## config.mk

```make
export PLATFORM = asap7
export DESIGN_NAME = mem_arbiter
export DESIGN_NICKNAME = d
export VERILOG_FILES = /design/src/rtl/mem_arb_pkg.sv /design/src/rtl/mem_arb_pick.sv /design/src/rtl/mem_arbiter.sv
export SDC_FILE = /design/constraint.sdc
export NUM_CORES = 1
export LEC_CHECK = 0
export BUFFER_PORTS_ARGS = -buffer_cell BUFx4_ASAP7_75t_R
export CORE_AREA = 0.8 0.8 17.6 17.8
export CORNER = TC
export CTS_CLUSTER_SIZE = 10
export DETAILED_ROUTE_END_ITERATION = 6
export DIE_AREA = 0 0 18.4 18.6
export GPL_ROUTABILITY_DRIVEN = 0
export HOLD_SLACK_MARGIN = 2.0
export PLACE_DENSITY = 0.73
export SLEW_MARGIN = 10
export SYNTH_ARGS = -nofsm -noshare
export SYNTH_HDL_FRONTEND = slang
export SYNTH_SLANG_ARGS = --single-unit
```

## constraint.sdc

```tcl
# times in ps, capacitances in fF
create_clock -name Clk -period 780 [get_ports Clk]
set_input_delay 39 -clock Clk [delete_from_list [all_inputs] [get_ports Clk]]
set_output_delay 39 -clock Clk [all_outputs]
set_load 10 [all_outputs]
```

## src/rtl/mem_arb_pkg.sv

```systemverilog
// Shared types and widths for the single-port memory arbiter.
// Holds the FSM encoding, the owner encoding and the counter widths.
package mem_arb_pkg;

    typedef logic [1:0] state_t;

    localparam state_t IDLE   = 2'd0;
    localparam state_t ACCESS = 2'd1;
    localparam state_t WAIT   = 2'd2;
    localparam state_t RESP   = 2'd3;

    typedef enum logic {
        OWN_I = 1'b0,
        OWN_D = 1'b1
    } owner_t;

    // Wide enough for MEM_LAT-1 with MEM_LAT up to 4.
    localparam int unsigned LAT_W    = 3;
    localparam int unsigned STARVE_W = 4;

endpackage

```

## src/rtl/mem_arb_pick.sv

```systemverilog
// Combinational winner selection between the fetch and data requesters.
// Data wins ties unless the fetch side has been starved for STARVE_MAX arbitrations.
module mem_arb_pick
    import mem_arb_pkg::*;
#(
    parameter int unsigned STARVE_MAX = 4
) (
    input  logic                i_req_i,
    input  logic                d_req_i,
    input  logic                flush_i,
    input  logic [STARVE_W-1:0] starve_cnt_i,
    output logic                valid_o,
    output owner_t              owner_o
);

    logic i_elig;
    logic starved;

    assign i_elig  = i_req_i & ~flush_i;
    assign starved = (starve_cnt_i == STARVE_W'(STARVE_MAX));

    always_comb begin
        valid_o = i_elig | d_req_i;
        owner_o = OWN_D;
        if (i_elig && (!d_req_i || starved)) begin
            owner_o = OWN_I;
        end
    end

endmodule

```

## src/rtl/mem_arbiter.sv

```systemverilog
// Shares one single-port memory between instruction fetch and load/store using
// request/grant handshakes, registered responses and a fetch flush hook.
module mem_arbiter
    import mem_arb_pkg::*;
#(
    parameter int unsigned ADDR_W     = 32,
    parameter int unsigned DATA_W     = 32,
    parameter int unsigned MEM_LAT    = 1,
    parameter int unsigned STARVE_MAX = 4
) (
    input  logic              Clk,
    input  logic              Rst_n,
    input  logic              IReq,
    input  logic [ADDR_W-1:0] IAddr,
    output logic              IGnt,
    output logic              IValid,
    output logic [DATA_W-1:0] IData,
    input  logic              DReq,
    input  logic              DWe,
    input  logic [ADDR_W-1:0] DAddr,
    input  logic [DATA_W-1:0] DWData,
    output logic              DGnt,
    output logic              DValid,
    output logic [DATA_W-1:0] DRData,
    input  logic              Flush,
    output logic              MemEn,
    output logic              MemWe,
    output logic [ADDR_W-1:0] MemAddr,
    output logic [DATA_W-1:0] MemWData,
    input  logic [DATA_W-1:0] MemRData,
    output logic              Busy
);

    state_t              state_q, state_d;
    owner_t              owner_q, owner_d;
    logic [ADDR_W-1:0]   addr_q, addr_d;
    logic                we_q, we_d;
    logic [DATA_W-1:0]   wdata_q, wdata_d;
    logic [LAT_W-1:0]    lat_q, lat_d;
    logic [STARVE_W-1:0] starve_q, starve_d;
    logic                kill_q, kill_d;
    logic [DATA_W-1:0]   idata_q, idata_d;
    logic [DATA_W-1:0]   drdata_q, drdata_d;

    logic   pick_valid;
    owner_t pick_owner;
    logic   access;
    logic   fetch_busy;

    mem_arb_pick #(
        .STARVE_MAX (STARVE_MAX)
    ) u_pick (
        .i_req_i      (IReq),
        .d_req_i      (DReq),
        .flush_i      (Flush),
        .starve_cnt_i (starve_q),
        .valid_o      (pick_valid),
        .owner_o      (pick_owner)
    );

    assign fetch_busy = (state_q != IDLE) && (owner_q == OWN_I);

    always_comb begin
        state_d  = state_q;
        owner_d  = owner_q;
        addr_d   = addr_q;
        we_d     = we_q;
        wdata_d  = wdata_q;
        lat_d    = lat_q;
        starve_d = starve_q;
        kill_d   = kill_q;
        idata_d  = idata_q;
        drdata_d = drdata_q;

        // A flush at any point of an outstanding fetch kills its response.
        if (fetch_busy && Flush) begin
            kill_d = 1'b1;
        end

        case (state_q)
            IDLE, RESP: begin
                state_d = IDLE;
                if (pick_valid) begin
                    state_d = ACCESS;
                    owner_d = pick_owner;
                    kill_d  = 1'b0;
                    if (pick_owner == OWN_D) begin
                        addr_d  = DAddr;
                        we_d    = DWe;
                        wdata_d = DWData;
                    end else begin
                        addr_d  = IAddr;
                        we_d    = 1'b0;
                        wdata_d = '0;
                    end
                end
                if (!IReq || (pick_valid && pick_owner == OWN_I)) begin
                    starve_d = '0;
                end else if (pick_valid && starve_q != STARVE_W'(STARVE_MAX)) begin
                    starve_d = starve_q + STARVE_W'(1);
                end
            end
            ACCESS: begin
                state_d = WAIT;
                lat_d   = LAT_W'(MEM_LAT - 1);
            end
            WAIT: begin
                if (lat_q == '0) begin
                    state_d = RESP;
                    if (owner_q == OWN_D && !we_q) begin
                        drdata_d = MemRData;
                    end
                    if (owner_q == OWN_I && !kill_q && !Flush) begin
                        idata_d = MemRData;
                    end
                end else begin
                    lat_d = lat_q - LAT_W'(1);
                end
            end
            default: state_d = IDLE;
        endcase
    end

    always_ff @(posedge Clk or negedge Rst_n) begin
        if (!Rst_n) begin
            state_q  <= IDLE;
            owner_q  <= OWN_I;
            addr_q   <= '0;
            we_q     <= 1'b0;
            wdata_q  <= '0;
            lat_q    <= '0;
            starve_q <= '0;
            kill_q   <= 1'b0;
            idata_q  <= '0;
            drdata_q <= '0;
        end else begin
            state_q  <= state_d;
            owner_q  <= owner_d;
            addr_q   <= addr_d;
            we_q     <= we_d;
            wdata_q  <= wdata_d;
            lat_q    <= lat_d;
            starve_q <= starve_d;
            kill_q   <= kill_d;
            idata_q  <= idata_d;
            drdata_q <= drdata_d;
        end
    end

    assign access   = (state_q == ACCESS);
    assign MemEn    = access;
    assign MemWe    = access & we_q;
    assign MemAddr  = access ? addr_q : '0;
    assign MemWData = access ? wdata_q : '0;
    assign IGnt     = access && (owner_q == OWN_I);
    assign DGnt     = access && (owner_q == OWN_D);
    assign IValid   = (state_q == RESP) && (owner_q == OWN_I) && !kill_q && !Flush;
    assign DValid   = (state_q == RESP) && (owner_q == OWN_D);
    assign IData    = idata_q;
    assign DRData   = drdata_q;
    assign Busy     = (state_q != IDLE);

endmodule

```

# Yosys cells after proc, flatten, opt, wreduce, memory -nomap -nowiden
# Index checks and enable logic that the tools add are counted.
# op_classes
n_reduce_logical	32
n_addsub	2
eq_ne	7
shifts	0
muxes	16
magnitude_cmp	0
multipliers	0
n_div	0
n_bitwise	5
# op_table
operator	count
$mux 32	4
$logic_and 1x1->1	14
$mux 4	2
$mux 1	6
$pmux 2 s3	1
$pmux 3 s2	1
$reduce_and 2->1	3
$reduce_and 3->1	2
$reduce_bool 2->1	3
$logic_not 1->1	5
$add 4x1->4 const B	1
$eq 2x2->1 const B	2
$eq 4x3->1 const B	1
$ne 2x2->1 const B	2
$ne 4x3->1 const B	1
$logic_not 3->1	1
$mux 3	1
$sub 3x1->3 const B	1
$and 1x1->1	2
$eq 2x1->1 const B	1
$logic_not 2->1	1
$logic_or 1x1->1	2
$mux 2	1
$not 1->1	2
2 further kinds	2
# word_totals
reg_bits	140
word_cells	72
out_inout_bits	135
n_memories	0
latchBits	0
romBits	0
ram_bits	0
inputBits	134

# Depth between registers and ports, before layout
# Gate-level depths: netlist of the first run.
# logic_depth
word_depth	7
depth_mapped	7
mapped_depth_nobuf	4

# By module
# From an unflattened synthesis of the first run, not the netlist that was laid out.
# hier_totals
hier_cells	747
area_unflattened_um2	103.708
# modules_own_cells
mod	area_per_inst_um2	cells_per_inst	n_inst	seq_area_each_um2
mem_arbiter	103.241	741	1	53.071
mem_arb_pick	0.467	6	1	0.000

# Least setup slack after synthesis of the first run
# OpenSTA, ideal clock, no wires.
# synth_timing
kind	reg-to-output
startpoint	register state_q[0]
endpoint	output MemAddr[10]
path_stages_with_launch	6
arrival_time_ps	236.7
t_required_ps	741.0
setup_slack_ps	504.3
cell_sequence	DFFASRHQNx1 > BUFx6f > INVx2 > NAND2x1 > BUFx2 > NOR2x1
# synth_between
elab_chain_cells	2
# synth_lines
element	line_no	text
start: declaration	mem_arbiter.sv:34	state_t state_q, state_d;
start signal: assignment	mem_arbiter.sv:137	state_q <= state_d;
$eq 2x1->1	mem_arbiter.sv:150	assign access = (state_q == ACCESS);
$mux 32	mem_arbiter.sv:153	assign MemAddr = access ? addr_q : '0;
end: declaration	mem_arbiter.sv:28	output logic [ADDR_W-1:0] MemAddr,
# No other way between the ends.

# Worst setup path in the final report of the first run
# layout_timing
startpoint	register state_q[0]
endpoint	output MemAddr[29]
# The elaborated chain is that of the path after synthesis.

==> results.yml, run 1 <==
outcome:
  status: "complete, no violations"
clock_network:
  cts_resized: 0
  numCtsBuffers: 17
  ctsRootBufferMaster: "BUFx4"
  tritoncts: "done"
  clkTransAtPathRegs_ps: 16
  cts_htree_levels: 4
  cts_setup_buffers: 0
  insertion_delay_ps: 84
  clockBufferDepth: 2
  cts.sinks: 140
drt:
  drt-total-wl_um: 2810
  vias: 9091
  wl_m3_um: 1280
  wl_per_cell_um: 2.00
  m4WireLength_um: 399
  first_pass_iters: 4
  avgViaCountPerCell: 6.48
  drc: 0
  drt-m2-wl_um: 1060
  drt_iter0_markers: 220
  final_antenna_net_count: 0
timing:
  hold_violations: 0
  finalMaxSlewViolations: 0
  finalClockSkew_ps: 5.90
  period_minus_slack_ps: 500
  rsz0062_at_grt: "no"
  finalSetupTns_ps: 0
  whs_ps: 0.643
  post-route-period-util: 0.641
  tightest_slew_ps: 259
  fmax_ghz: 2.00
  setup_viol: 0
  relSlewSlack: 0.192
worst_setup_path:
  rr_startpoint: "state_q[1]"
  path_buf_inv: 3
  slowest_stage: "DFFASRHQNx1"
  worst-path-max-fanout: 37
  crit_path_start_kind: "register"
  cp_top_family: "buffers and inverters"
  arrival_ps: 461
  path_cells: "INVx2, NAND2x1, BUFx3, NOR2x1, BUFx4"
  max_stage_delay_ps: 96
  worst-setup-path-type: "reg2out"
  end_kind: "primary output"
  cp.required_ps: 741
  critPathLaunch: "state_q[0]"
global_routing:
  busiest_layer: "M2"
  grt_pass1_vias: 8288
  grtUsagem2: 0.232
  use_m4: 0.0500
  grt_util_all_layers: 0.0980
  grt_remaining_overflow: 0
  grt_pass1_wl_um: 4360
  use_m3: 0.180
  grt_max_degree: 91
cells_and_area:
  final_layout_size_suffix_gt1_frac: 0.414
  final_cell_mix: "BUFx4, INVx1, DFFASRHQNx1, TIEHIx1, BUFx2"
  layout_commonest_cell: "BUFx4"
  antenna_cells: 0
  fillCellCount: 1438
  postLayoutCellArea_um2: 155
  syn2layout_area_growth_pct: 39.4
  nets: 1400
  post-route-util: 0.554
floorplanning:
  start_util: 0.398
  core_um2: 280
  floorplan.die_area_um2: 342
  fp.dieH_um: 18.6
  ios: 269
  rows: 62
  die_x_um: 18.4
power_and_ir_drop:
  p_per_area_nw_per_um2: 10200
  switching_share: 0.480
  p_clk_frac: 0.127
  switching_power_uw: 762
  p_int_uw: 826
  p_leak_uw: 0.116
  seq_power_share: 0.279
  vdd_ir_drop_max_uv: 3970
  pwr-share-comb: 0.594
job:
  cap_viol_max_count: 0
synth:
  avgSynthCellArea_um2: 0.141
  synth.distinct_cells: 33
  ys_seq_area_frac: 0.476
  post_synth_instance_area_um2: 111
  synth_seq_cells: 140
  syn_inst: 788
  ys_warn_count: 1
hold_path:
  hold_path_class: "in2async"
place:
  dpl.hpwl_um: 1890
  io_buffers: 268
  dpl_cell_area_um2: 143
[layer usage]
metal,vias to the layer above,part of all wire
M7,-,0
M6,0,0
M5,2,0.028
M4,111,0.14
M3,698,0.45
M2,4886,0.38
M1,3394,-
[logic make-up (layout without fill, tap and decap cells)]
group,after synthesis,after routing,share of synthesized area
flip-flops,140,140,0.476
other,1,140,0.000392
XOR/XNOR,1,1,0.00144
AO/OA/AOI/OAI,147,147,0.181
AND/OR/NAND/NOR,257,257,0.210
buffers and inverters,242,594,0.131
[layout make-up]
class | count | area [µm²] | area share
Tap cell | 124 | 3.62 | 0.0233
Sequential cell | 140 | 53.1 | 0.342
Inverter | 176 | 7.71 | 0.0496
Clock buffer | 21 | 3.92 | 0.0252
Multi-Input combinational cell | 405 | 43.8 | 0.282
Clock inverter | 11 | 1.04 | 0.00666
Tie cell | 140 | 6.12 | 0.0394
Timing Repair Buffer | 386 | 36.1 | 0.232
[worst paths after layout]
kind,endpoint,slack [ps],cells after the start
max in group asynchronous,wdata_q[9],571,3
min in group Clk,addr_q[17],4,4
setup reg to reg,DRData[5],327,5
setup / recovery,MemAddr[29],280,5
hold reg to reg,addr_q[31],69,1
hold / removal,IData[19],0.6,2
[Yosys cell counts]
| cell type | n | area share |
|---|---|---|
| BUFx4f | 8 | 0.0084 |
| AOI221x1 | 32 | 0.059 |
| AO221x1 | 2 | 0.0026 |
| AND4x1 | 33 | 0.030 |
| BUFx12f | 6 | 0.014 |
| OR3x1 | 3 | 0.0024 |
| AOI21x1 | 2 | 0.0021 |
| NAND3x2 | 1 | 0.0026 |
| DFFASRHQNx1 | 140 | 0.48 |
| AND2x2 | 3 | 0.0024 |
| OA31x2 | 2 | 0.0039 |
| NAND2x1 | 72 | 0.057 |
| TIEHIx1 | 1 | 0.00039 |
| AND5x1 | 4 | 0.0042 |
| INVx2 | 1 | 0.00052 |
| AO31x2 | 1 | 0.0021 |
| AO32x1 | 1 | 0.0010 |
| OR2x2 | 1 | 0.00078 |
| OAI22x1 | 1 | 0.0013 |
| OA211x2 | 2 | 0.0021 |
| BUFx3 | 10 | 0.0078 |
| XNOR2x2 | 1 | 0.0014 |
| AO22x2 | 30 | 0.039 |
| OR5x1 | 2 | 0.0021 |
| AO21x1 | 3 | 0.0024 |
| AND3x1 | 103 | 0.081 |
| BUFx6f | 6 | 0.0078 |
| NAND2x2 | 1 | 0.0013 |
| AO22x1 | 3 | 0.0035 |
| NOR2x1 | 34 | 0.027 |
| OA21x2 | 68 | 0.062 |
| BUFx2 | 36 | 0.024 |
| INVx1 | 175 | 0.069 |
[power by group through the flow]
stage,sequential (µW),combinational (µW),clock (µW)
finish,442,943,202
global route,448,976,211
CTS,442,943,204
detailed placement,445,934,0
global placement,446,927,0
floorplan,428,773,0
[flip-flops by register name (all words and copies together), names as in the netlist]
name      cells
DRData       32
IData        32
addr_q       32
wdata_q      32
starve_q      4
lat_q         3
state_q       2
kill_q        1
owner_q       1
we_q          1
[timing repair]
action | in CTS | in global routing
endpoints found under the setup margin | 0 | 0
hold buffers | 93 | 15
endpoints found under the hold margin | 118 | 22
[stage by stage]
step	power (µW)	instances	worst slack, ps
after floorplan	1200	927	504
after global placement	1370	1263	338
after detailed placement	1380	1263	332
after CTS	1590	1388	282
after global routing	1640	1403	257
final	1590	1403	280
(Power assumes the default switching activity.)
==> run 2: changes to the inputs <==
Clock period 780 ps to 460 ps, I/O delays scaled along.
==> results.yml, run 2 (synthesized netlist as in run 1, its figures left out) <==
outcome:
  status: "complete, no violations"
timing:
  finalClockSkew_ps: 5.92
  setup_viol: 0
  tightest_slew_ps: 194
  relSlewSlack: 0.393
  fmax_ghz: 2.50
  finalMaxSlewViolations: 0
  period_minus_slack_ps: 401
  post-route-period-util: 0.871
  finalSetupTns_ps: 0
  rsz0062_at_grt: "no"
  hold_violations: 0
cells_and_area:
  final_layout_size_suffix_gt1_frac: 0.474
  nets: 1545
  final_cell_mix: "BUFx4, BUFx2, INVx1"
  finalNonFillerCells: 1548
  layout_commonest_cell: "BUFx4"
  syn2layout_area_growth_pct: 49.4
  antenna_cells: 0
  fillCellCount: 1356
  post-route-util: 0.594
drt:
  drt-m2-wl_um: 1110
  vias: 9947
  avgViaCountPerCell: 6.43
  drt-total-wl_um: 3050
  drc: 0
  m4WireLength_um: 408
  drt_iter0_markers: 220
  first_pass_iters: 4
  final_antenna_net_count: 0
  wl_per_cell_um: 1.97
  wl_m3_um: 1440
global_routing:
  grt_pass1_wl_um: 4750
  grt_pass1_vias: 9295
  grt_util_all_layers: 0.106
  grt_remaining_overflow: 0
  grt_max_degree: 65
power_and_ir_drop:
  switching_power_uw: 1330
  vdd_ir_drop_max_uv: 4880
  p_int_uw: 1460
  p_leak_uw: 0.126
  switching_share: 0.478
  p_per_area_nw_per_um2: 16800
  pwr-share-comb: 0.610
  seq_power_share: 0.267
  p_clk_frac: 0.123
floorplanning:
  ios: 269
  rows: 62
  floorplan.die_area_um2: 342
  die_x_um: 18.4
  fp.dieH_um: 18.6
  core_um2: 280
  start_util: 0.398
clock_network:
  clkTransAtPathRegs_ps: 17
  clockBufferDepth: 2
  tritoncts: "done"
  numCtsBuffers: 17
  insertion_delay_ps: 85
  cts_resized: 0
  ctsRootBufferMaster: "BUFx4"
  cts.sinks: 140
  cts_htree_levels: 4
worst_setup_path:
  worst-setup-path-type: "reg2out"
  ff2ff_path_depth: 6
  regToRegSetupSlack_ps: 93
  rr_startpoint: "state_q[1]"
  cp.required_ps: 437
  arrival_ps: 378
  regToRegEndpoint: "IData[5]"
  worst-path-max-fanout: 44
  end_kind: "primary output"
  crit_path_start_kind: "register"
place:
  place_inst: 1268
  io_buffers: 268
  dpl.hpwl_um: 1930
job:
  cap_viol_max_count: 0
hold_path:
  hold_path_class: "in2async"
-- run 2: layout make-up --
class | count | area (µm²) | share of cell area
clock buffer | 18 | 3.54 | 0.0213
clock inverter | 14 | 1.79 | 0.0108
inverter | 176 | 7.71 | 0.0463
multi-input combinational | 405 | 43.8 | 0.263
sequential | 140 | 53.1 | 0.319
tap | 124 | 3.62 | 0.0217
tie | 140 | 6.12 | 0.0368
timing repair buffer | 531 | 46.9 | 0.282
-- run 2: repair_timing --
action                                  4_1_cts  5_1_grt
endpoints found under the hold margin       216       36
hold buffers                                224       24
setup buffers                                 0        0
endpoints found under the setup margin        0        0
-- run 2: power groups by stage --
stage          Clock [µW]  Combinational (µW)  Sequential (µW)
3_3_place_gp            0                1590              750
3_5_place_dp            0                1600              748
4_1_cts               346                1700              743
2_1_floorplan           0                1310              726
5_1_grt               358                1770              753
6_report              344                1700              744
-- run 2: worst max-delay path: stages (launching register included) --
cell and delay, ps:
DFFASRHQNx1 63, BUFx3 55, NAND2x1 49, BUFx6f 44, NOR2x1 24, BUFx4 41
-- run 2: layer usage --
layer | share of wire | global-route usage
M6 | 0 | 0
M7 | 0 | 0
M3 | 0.47 | 0.211
M5 | 0.029 | 0.0231
M2 | 0.36 | 0.241
M4 | 0.13 | 0.0488
-- run 2: how the worst max path moves through the flow --
| stage | from | end | slack (ps) | depth (start not counted) |
|---|---|---|---|---|
| 2_1_floorplan | state_q[0] | MemAddr[10] | 200 | 5 |
| 5_1_grt | state_q[1] | MemAddr[29] | 41 | 5 |
| 6_report | state_q[1] | MemAddr[28] | 59 | 5 |
| 3_3_place_gp | state_q[0] | starve_q[3] | 117 | 4 |
| 4_1_cts | state_q[1] | MemAddr[28] | 53 | 5 |
| 3_5_place_dp | state_q[0] | starve_q[3] | 117 | 4 |
-- run 2: stage by stage --
step	area [µm²]	setup slack [ps]	hold slack [ps]	total power, µW
floorplan	118	200	1.84	2040
global placement	143	117	58.6	2340
detailed placement	143	117	58.6	2350
CTS	165	53.2	2.19	2790
global route	167	41.5	2.23	2880
finish	167	59.2	4.74	2790
==> run 3: changes to the inputs <==
Settings changed: CORE_AREA 0.8 0.8 17.6 17.8 to 0.8 0.8 15.1 15.3, CTS_CLUSTER_DIAMETER from default to 20, DIE_AREA 0 0 18.4 18.6 to 0 0 15.9 16.1, PLACE_DENSITY 0.73 to 0.89, SYNTH_HIERARCHICAL from default to 1, SYNTH_MINIMUM_KEEP_SIZE from default to 0.
==> results.yml, run 3 <==
place:
  dpl.hpwl_um: 1730
  io_buffers: 268
  pre_cts_ws_ps: 125
timing:
  setup_viol: 0
  layout_setup_ws_ps: 56.1
  fmax_ghz: 2.48
  finalClockSkew_ps: 5.70
  rsz0062_at_grt: "no"
  period_minus_slack_ps: 404
  finalSetupTns_ps: 0
  hold_violations: 0
  finalMaxSlewViolations: 0
  relSlewSlack: 0.408
  post-route-period-util: 0.878
  tightest_slew_ps: 189
cells_and_area:
  layout_commonest_cell: "BUFx2"
  final_layout_size_suffix_gt1_frac: 0.485
  syn2layout_area_growth_pct: 56.7
  fillCellCount: 793
  nets: 1544
  final_cell_mix: "BUFx2, BUFx4, INVx1"
  antenna_cells: 0
  post-route-util: 0.796
  regArea_um2: 53.1
  multi_input_area_um2: 39.2
power_and_ir_drop:
  power_uw: 2720
  p_per_area_nw_per_um2: 16700
  pwr-share-comb: 0.601
  p_clk_frac: 0.129
  p_leak_uw: 0.129
  p_int_uw: 1440
  switching_share: 0.471
  seq_power_share: 0.270
  vdd_ir_drop_max_uv: 5440
  switching_power_uw: 1280
job:
  cap_viol_max_count: 0
synth:
  synth_seq_cells: 140
  syn_inst: 747
  avgSynthCellArea_um2: 0.139
  post_synth_instance_area_um2: 104
  ys_warn_count: 33
  synth_commonest_cells: "INVx1, DFFASRHQNx1, NAND2x1, AND3x1, NOR2x1"
  yosys-top-cells-area: "DFFASRHQNx1, INVx1, NAND2x1"
  synth_top_area_cell: "DFFASRHQNx1"
  ys_seq_area_frac: 0.512
  synth_flop_cell: "DFFASRHQNx1"
  synth_most_common_cell: "INVx1"
  synth.distinct_cells: 28
  yosysTopAreaCellShare: 0.512
  synthArstFlopShare: 1.00
hold_path:
  worstHoldStart: "MemRData[22]"
  hold_path_class: "in2reg"
clock_network:
  clkTransAtPathRegs_ps: 16
  cts_setup_buffers: 0
  clockBufferDepth: 2
  numCtsBuffers: 17
  ctsRootBufferMaster: "BUFx4"
  tritoncts: "done"
  cts_resized: 0
  insertion_delay_ps: 85
  cts_htree_levels: 4
  cts_hold_buffers: 253
  cts.sinks: 140
floorplanning:
  core_um2: 204
  floorplan.die_area_um2: 256
  start_util: 0.508
  fp.dieH_um: 16.1
  rows: 53
  ios: 269
  die_x_um: 15.9
worst_setup_path:
  critPathLaunch: "state_q[0]"
  worst-path-max-fanout: 33
  cp.required_ps: 437
  end_kind: "primary output"
  worst-setup-path-type: "reg2out"
  crit_path_start_kind: "register"
  arrival_ps: 381
  rr_startpoint: "starve_q[0]"
drt:
  drt-total-wl_um: 2970
  avgViaCountPerCell: 6.35
  drt_iter0_markers: 272
  wl_per_cell_um: 1.95
  final_antenna_net_count: 0
  m4WireLength_um: 404
  drc: 0
  first_pass_iters: 4
  vias: 9708
  wl_m3_um: 1560
  drt-m2-wl_um: 871
global_routing:
  grt_max_degree: 67
  grt_remaining_overflow: 0
  grt_util_all_layers: 0.136
  grt_pass1_wl_um: 4510
  grt_pass1_vias: 9291
outcome:
  status: "complete, no violations"
[run 3: cell types whose count changed after synthesis, sizes merged, moves of 31 or more]
| cell | before | now |
|---|---|---|
| AOI21 | 2 | 33 |
| NOR2 | 34 | 66 |
| AOI221 | 32 | 0 |
| AO22 | 33 | 1 |
| AO21 | 3 | 75 |
| OA211 | 2 | 34 |
| OA21 | 68 | 35 |
[run 3: per-layer routing]
layer,global-route usage,up-vias,share of wire
M5,0.0389,0,0.045
M4,0.0580,170,0.14
M2,0.280,5104,0.29
M1,-,3556,-
M7,0,-,0
M3,0.291,878,0.53
M6,0,0,0
[run 3: cells by family after synthesis]
group | after synthesis | synth area share
and+or+nand+nor | 225 | 0.194
DFF | 140 | 0.512
AOI/OAI and AO/OA | 181 | 0.182
buffers and inverters | 199 | 0.110
xor gates and xnor gates | 1 | 0.00169
other | 1 | 0.000422
[run 3: area by class of cell]
type                    count  area share
well taps                 106      0.0190
clock buffers              19      0.0229
flip-flops and latches    140       0.327
multi-input cells         407       0.241
inverters                 146      0.0393
clock inverters            13      0.0118
repair buffers            558       0.302
tie cells                 140      0.0377
[run 3: power by group through the flow]
| stage | Sequential [µW] | Combinational [µW] | Clock (µW) |
|---|---|---|---|
| after floorplan | 711 | 1190 | 0 |
| after global placement | 732 | 1470 | 0 |
| after detailed placement | 735 | 1480 | 0 |
| after CTS | 728 | 1600 | 349 |
| after global routing | 742 | 1680 | 362 |
| final | 733 | 1630 | 349 |
[run 3: path summary, 6_finish.rpt]
path	slack, ps	to	cells past startpoint
setup / recovery	56	MemAddr[6]	5
hold / removal	4	IData[22]	4
setup reg to reg	72	addr_q[26]	9
hold reg to reg	63	addr_q[18]	1
max in group asynchronous	328	DRData[16]	5
min in group asynchronous	7	addr_q[5]	4
[run 3: critical path: stages, from the launching register on]
cell	delay (ps)
DFFASRHQNx1	91
INVx1	26
NAND2x1	21
BUFx3	61
NOR2x1	27
BUFx4	43
[run 3: stage by stage]
stage	hold slack, ps	instance area, µm²	cells
floorplan	1.84	110	886
global placement	56.5	137	1221
detailed placement	56.8	137	1221
CTS	-14.1	161	1506
global route	1.77	162	1529
finish	4.15	162	1529
